===== src/rtl/serial_add_ctrl.sv =====
// serial_add_ctrl: bit-serial adder sequencer.
//
// Captures two WIDTH-bit operands and a carry-in on an accepted start.
// It then steps a single 1-bit full-adder cell LSB-first, one bit per clock.
// The carry between bit positions is held in a register.
// S/Cout are loaded only when the last bit has been processed, so partial sums
// are never visible on S.
//
// Parameters:
//   WIDTH  operand/result width in bits (2..64)
//
// Ports:
//   clk    rising-edge clock
//   rst    synchronous, active-high reset (clears control and datapath)
//   start  request, sampled only while idle
//   A, B   operands, captured on an accepted start
//   Cin    carry-in, captured on an accepted start
//   sub    subtract select (only when SERIAL_ADD_SUB_EN is defined)
//   S      result register, holds the last result
//   Cout   final carry, holds the last result
//   busy   high while an operation is in progress
//   done   one-cycle pulse in the cycle after S/Cout update
//
// Optional feature macro: SERIAL_ADD_SUB_EN
//   When defined, the sub port exists.
//   sub=1 computes A-B as A + ~B + 1, and Cin is ignored.
//   Cout=1 then means no borrow.
module serial_add_ctrl #(
  parameter int WIDTH = 8
) (
  input  logic             clk,
  input  logic             rst,
  input  logic             start,
  input  logic [WIDTH-1:0] A,
  input  logic [WIDTH-1:0] B,
  input  logic             Cin,
`ifdef SERIAL_ADD_SUB_EN
  input  logic             sub,
`endif
  output logic [WIDTH-1:0] S,
  output logic             Cout,
  output logic             busy,
  output logic             done
);

  localparam int CNT_W = $clog2(WIDTH);
  localparam logic [CNT_W-1:0] LAST = CNT_W'(WIDTH - 1);

  typedef enum logic [1:0] {IDLE, RUN, DONE} state_t;

  state_t           state, state_nxt;
  logic [WIDTH-1:0] op_a, op_b;
  // Holds the WIDTH-1 sum bits produced so far.
  // The final bit comes straight from the adder cell.
  logic [WIDTH-2:0] sum_sr;
  logic [WIDTH-1:0] sum_nxt;
  logic             carry;
  logic [CNT_W-1:0] cnt;
  logic             fa_s, fa_c;
  logic             accept, last_bit;
  logic [WIDTH-1:0] b_in;
  logic             c_in;

  // The single shared full-adder cell: returns {cout, s}.
  function automatic logic [1:0] full_add(input logic a, input logic b, input logic ci);
    return {(a & b) | (a & ci) | (b & ci), a ^ b ^ ci};
  endfunction

`ifdef SERIAL_ADD_SUB_EN
  // Two's-complement subtract: invert B and force carry-in to 1.
  assign b_in = sub ? ~B : B;
  assign c_in = sub ? 1'b1 : Cin;
`else
  assign b_in = B;
  assign c_in = Cin;
`endif

  assign {fa_c, fa_s} = full_add(op_a[0], op_b[0], carry);
  assign sum_nxt      = {fa_s, sum_sr};

  always_ff @(posedge clk) begin
    if (rst) state <= IDLE;
    else     state <= state_nxt;
  end

  always_comb begin
    state_nxt = state;
    accept    = 1'b0;
    last_bit  = 1'b0;
    case (state)
      IDLE: begin
        if (start) begin
          accept    = 1'b1;
          state_nxt = RUN;
        end
      end
      RUN: begin
        if (cnt == LAST) begin
          last_bit  = 1'b1;
          state_nxt = DONE;
        end
      end
      DONE:    state_nxt = IDLE;
      default: state_nxt = IDLE;
    endcase
  end

  assign busy = (state == RUN);
  assign done = (state == DONE);

  // Operand capture, then one bit per clock.
  // The sum bit enters at the MSB, so after WIDTH steps bit 0 is the first bit computed.
  always_ff @(posedge clk) begin
    if (rst) begin
      op_a   <= '0;
      op_b   <= '0;
      sum_sr <= '0;
      carry  <= 1'b0;
      cnt    <= '0;
      S      <= '0;
      Cout   <= 1'b0;
    end else if (accept) begin
      op_a  <= A;
      op_b  <= b_in;
      carry <= c_in;
      cnt   <= '0;
    end else if (state == RUN) begin
      op_a   <= op_a >> 1;
      op_b   <= op_b >> 1;
      carry  <= fa_c;
      sum_sr <= sum_nxt[WIDTH-1:1];
      cnt    <= cnt + 1'b1;
      if (last_bit) begin
        S    <= sum_nxt;
        Cout <= fa_c;
      end
    end
  end

endmodule

===== config.mk =====
export PLATFORM = ihp-sg13g2
export DESIGN_NAME = serial_add_ctrl
export DESIGN_NICKNAME = d
export VERILOG_FILES = /design/src/rtl/serial_add_ctrl.sv
export SDC_FILE = /design/constraint.sdc
export NUM_CORES = 1
export LEC_CHECK = 0
export ABC_AREA = 1
export ABC_CLOCK_PERIOD_IN_PS = 1000
export BUFFER_PORTS_ARGS = -buffer_cell sg13g2_buf_2
export CAP_MARGIN = 10
export CORE_MARGIN = 20
export CORE_UTILIZATION = 56
export DETAILED_ROUTE_END_ITERATION = 6
export PLACE_DENSITY = 0.81
export SETUP_SLACK_MARGIN = 0.02
export SKIP_LAST_GASP = 1
export SYNTH_ARGS = -nofsm -noshare
export SYNTH_HDL_FRONTEND = slang
export SYNTH_SLANG_ARGS = --single-unit
export TNS_END_PERCENT = 30

===== constraint.sdc =====
create_clock -name clk -period 1 [get_ports clk]
set_input_delay 0.1 -clock clk [delete_from_list [all_inputs] [get_ports clk]]
set_output_delay 0.1 -clock clk [all_outputs]
set_load 0.05 [all_outputs]

==> results of run 1 <==
-- what timing repair did --
item                       4_1_cts  5_1_grt
cloned                           0        0
resized for setup                1        9
setup buffers                    0        1
setup endpoints to repair        8       28
pin swaps                        0        1
hold endpoints to repair         0        0
-- critical path, cell delays in order (launching register included) --
cell	delay, ns
dfrbpq_2	0.21
inv_4	0.03
nor2_2	0.08
buf_4	0.13
buf_2	0.15
-- cell families (layout without fill, tap and decap cells) --
family | Yosys count | after routing | synth area share
DFF | 38 | 38 | 0.534
xor gates and xnor gates | 1 | 1 | 0.00417
buffers and inverters | 44 | 93 | 0.107
other | 1 | 38 | 0.00208
and+or+nand+nor | 111 | 111 | 0.263
AOI/OAI and AO/OA | 34 | 34 | 0.0896
-- synth_stat cells, drive strengths merged --
cell,n,area [um^2]
a21oi,8,72.6
a22oi,2,21.7
buf,12,183
dfrbpq,38,1860
inv,32,189
nand2,35,254
nand3,3,27.2
nor2,47,348
nor2b,14,127
nor3,12,160
o21ai,24,218
tiehi,1,7.26
xnor2,1,14.5
-- where the power goes --
part / internal (W) / total (W) / switching, W
Clock: 0.000335 / 0.000666 / 0.000331
Combinational: 0.0000988 / 0.000243 / 0.000144
Sequential: 0.00214 / 0.00217 / 0.0000275
Total: 0.00257 / 0.00308 / 0.000503
-- final cells by class --
cell class | count | area [um^2]
clock buffers | 9 | 131
fillers | 316 | 1730
clock inverters | 2 | 10.9
flip-flops and latches | 38 | 1860
inverters | 32 | 189
multi-input cells | 146 | 1240
tie cells | 38 | 276
repair buffers | 50 | 470
-- final timing paths --
check / from / to / slack [ns]
worst min register to register: sum_sr[0]$_SDFFE_PP0P_ / sum_sr[0]$_SDFFE_PP0P_ / 0.30
worst max register to register: state[0]$_SDFFE_PP0P_ / sum_sr[2]$_SDFFE_PP0P_ / 0.08
worst min-delay path: rst / S[5]$_SDFFE_PP0P_ / 0.06
worst max-delay path: state[0]$_SDFFE_PP0P_ / busy / 0.07
-- sequential cells by signal (all words and copies together) (netlist names) --
signal  count
Cout        1
S           8
carry       1
cnt         3
op_a        8
op_b        8
state       2
sum_sr      7
-- metal layers --
metal | vias to the layer above | share of wire
Metal1 | 868 | -
Metal3 | 11 | 0.42
Metal2 | 620 | 0.58
Metal5 | - | 0
Metal4 | 0 | 0.0057
-- through the flow --
stage           util  cell area (um^2)  std cells  hold WS, ns
2_1_floorplan      -              3750        266        0.236
3_3_place_gp   0.676              4000        303        0.277
5_1_grt        0.707              4180        315       0.0618
6_report       0.707              4180        315       0.0629
3_5_place_dp   0.676              4000        303        0.284
4_1_cts        0.701              4140        314       0.0574
==> reports/metrics.cfg, run 1 <==
[worst_setup_path]
crit_path_end_kind=output port
critPathLaunchType=register
setup.worst_path.class=register to output port
rr_worst_depth=7
cp_max_fo=5
worst_ep_required_time_ns=0.90
worstPathArrival_ns=0.83

[yosys]
yosysUniqueCellTypes=20
syn_area_um2=3480
yosysSeqAreaShare=0.534
ys_warn_count=1
synth-seq-cells=38
syn_avg_cell_area_um2=15.2
synth_cells=229

[timing]
period_share=0.932
finalSetupViolations=0
layout_setup_ws_ns=0.0679
skew_ns=0.00361
drv_slew=0
rsz0062_at_grt=true
hold_viol=0
setup_tns_ns=0
period_needed_ns=0.932
worst_slew_pin_slew_ns=0.174
drv_fanout=0
fmax_ghz=1.07
max_slew_margin=0.931

[floorplan]
n_tap_cell=0
ios=31
start_util=0.589
dieArea_um2=14100
die_height_um=119
fp.dieW_um=119
fp-row-count=20
core_um2=5910

[route]
viasPerCell=4.76
drc=0
wl_um=5470
drt_pre_antenna_iters=4
wire_per_inst_um=17.4
metal4RoutedLength_um=31
vias=1499
drtIter0Drc=101
dr_wl_metal3_um=2290
ant_nets=0
wl_metal2_um=3150

[global_routing]
grtUsagemetal4=0
overflow=0
top_usage_layer=Metal2
grt_use_metal2=0.154
grt_pass1_vias=1592
grt_pass1_wl_um=9170
grt.metal3_usage=0.0877
antenna_found_initial=0
grt_max_degree=9
grt_usage=0.0583

[clock_network]
path_clk_slew_ns=0.04
hold_buffers=0
numCtsBuffers=9
cts_buffer_depth=2
cts_root_buffer=buf_4
clock_sinks=38
tritoncts=built
clk_latency_ns=0.22
cts-htree-levels=3

[power]
totalPowerFinal_w=0.00308
peakVddDrop_uv=7580
p_per_area_nw_per_um2=736
p_leak_nw=124

[placed_design]
port_buffers=30
hpwl_um=4290
gp_congestion=0.479
dp_slack_ns=-0.00585

[min_path]
min_path_type=input pin to register
whs_path_depth=2

[finish]
n_antenna_cell=0
layout_common_cells=45 x nor2_1, 38 x tiehi, 37 x dfrbpq_1, 35 x nand2_1, 34 x buf_2
layout_commonest_cell=nor2_1
areaGrowthSynthToFinish_pct=20.1
layout.nets=335
drive_above_1_share=0.197

[job]
cap_violations=0

[run_status]
status=completed

(Power assumes the default switching activity.)
==> inputs of run 2 (changes only) <==
--- a/config.mk
+++ b/config.mk
@@ -8,8 +8,7 @@
 export ABC_AREA = 1
 export ABC_CLOCK_PERIOD_IN_PS = 1000
 export BUFFER_PORTS_ARGS = -buffer_cell sg13g2_buf_2
-export CAP_MARGIN = 10
-export CORE_MARGIN = 20
+export CAP_MARGIN = 5
 export CORE_UTILIZATION = 56
 export DETAILED_ROUTE_END_ITERATION = 6
 export PLACE_DENSITY = 0.81
==> reports/metrics.cfg, run 2 (synthesized netlist as in run 1, its figures left out) <==
[run_status]
status=completed

[finish]
areaGrowthSynthToFinish_pct=19.3
ff_latch_area_um2=1860
largestRegisters=S (8), op_a (8), op_b (8)
layout_common_cells=45 x nor2_1, 38 x tiehi, 37 x dfrbpq_1, 35 x nand2_1, 33 x buf_2
fin_area_um2=4160
layout.nets=334
layout_commonest_cell=nor2_1
drive_above_1_share=0.191
n_antenna_cell=0
layout.filler_cells=301
multiInputGateArea_um2=1240

[timing]
drv_slew=0
skew_ns=0.00401
finalSetupViolations=0
period_needed_ns=0.928
layout_setup_ws_ns=0.0716
drv_fanout=0
fmax_ghz=1.08
period_share=0.928
rsz0062_at_grt=true
max_slew_margin=0.880
hold_viol=0
worst_slew_pin_slew_ns=0.300

[global_routing]
grt_pass1_vias=1590
grt_max_degree=9
overflow=0
grt_pass1_wl_um=8760
grt_usage=0.0634
antenna_found_initial=0

[placed_design]
detailed_place.area_um2=3980
hpwl_um=4120
dp_slack_ns=0.0359
port_buffers=30
gp_congestion=0.470

[worst_setup_path]
critPathLaunchType=register
critical-path-max-stage-delay_ns=0.22
worstPathArrival_ns=0.83
crit_family=buffers and inverters
slowest_stage=dfrbpq_2
crit_path_end_kind=output port
setup.worst_path.class=register to output port
worst_ep_required_time_ns=0.90
path_common_cell=buf_4
cp_max_fo=8
cp_cell_sequence=inv_4 > nor2_2 > buf_4 > buf_4
worst-path-buf-inv=3

[floorplan]
die_height_um=114
ios=31
fp-row-count=20
fp.dieW_um=114
n_tap_cell=0
start_util=0.589
dieArea_um2=13000
core_um2=5910

[route]
vias=1502
drt_pre_antenna_iters=4
drc=0
viasPerCell=4.78
drtIter0Drc=64
wire_per_inst_um=17.0
ant_nets=0
wl_um=5340

[clock_network]
path_clk_slew_ns=0.04
hold_buffers=0
cts_buffer_depth=2
clock_sinks=38
cts_root_buffer=buf_4
clk_latency_ns=0.22
cts-htree-levels=3
tritoncts=built
numCtsBuffers=9

[min_path]
min_path_type=input pin to register

[power]
peakVddDrop_uv=5990
p_per_area_nw_per_um2=740
p_leak_nw=126

[job]
cap_violations=0

==> run 2: cell count changes in the layout (fill, tap and decap cells not counted), sizes merged <==
cell  before  now
buf       59   58
==> run 2: metal layers <==
metal	global-route usage	wire (um)	vias up	part of all wire
Metal5	0	0	-	0
Metal1	-	-	868	-
Metal2	0.158	2970	623	0.56
Metal4	0	74	0	0.014
Metal3	0.102	2290	11	0.43
==> run 2: where the power goes <==
group	internal, W	switching, W	total [W]
clock network	0.000335	0.000338	0.000673
logic	0.0000918	0.000141	0.000233
registers	0.00214	0.0000285	0.00217
==> run 2: worst paths after layout <==
kind	startpoint	to	slack, ns	depth (start not counted)
min	rst	S[5]$_SDFFE_PP0P_	0.07	2
max	state[0]$_SDFFE_PP0P_	busy	0.07	4
max reg2reg	state[0]$_SDFFE_PP0P_	S[0]$_SDFFE_PP0P_	0.07	8
min reg2reg	sum_sr[2]$_SDFFE_PP0P_	sum_sr[2]$_SDFFE_PP0P_	0.31	2
==> run 2: stage by stage <==
| stage | std cells | TNS [ns] | power, W | hold slack (ns) | util |
|---|---|---|---|---|---|
| after floorplan | 266 | 0 | 0.00236 | 0.236 | - |
| after global placement | 302 | 0 | 0.00241 | 0.277 | 0.674 |
| after detailed placement | 302 | 0 | 0.00241 | 0.300 | 0.674 |
| after CTS | 313 | 0 | 0.00309 | 0.0651 | 0.699 |
| after global routing | 314 | -0.00196 | 0.00319 | 0.0468 | 0.703 |
| final | 314 | 0 | 0.00307 | 0.0651 | 0.703 |
==> run 2: timing repair <==
item / CTS / global route
pin swaps: 0 / 0
endpoints found under the setup margin: 2 / 30
resized for setup: 2 / 5
setup buffers: 0 / 1
==> run 2: layout make-up <==
type	instances	area share
sequential	38	0.448
multi-input combinational	146	0.299
timing repair buffer	49	0.107
tie	38	0.0663
inverter	32	0.0454
clock buffer	9	0.0314
clock inverter	2	0.00262
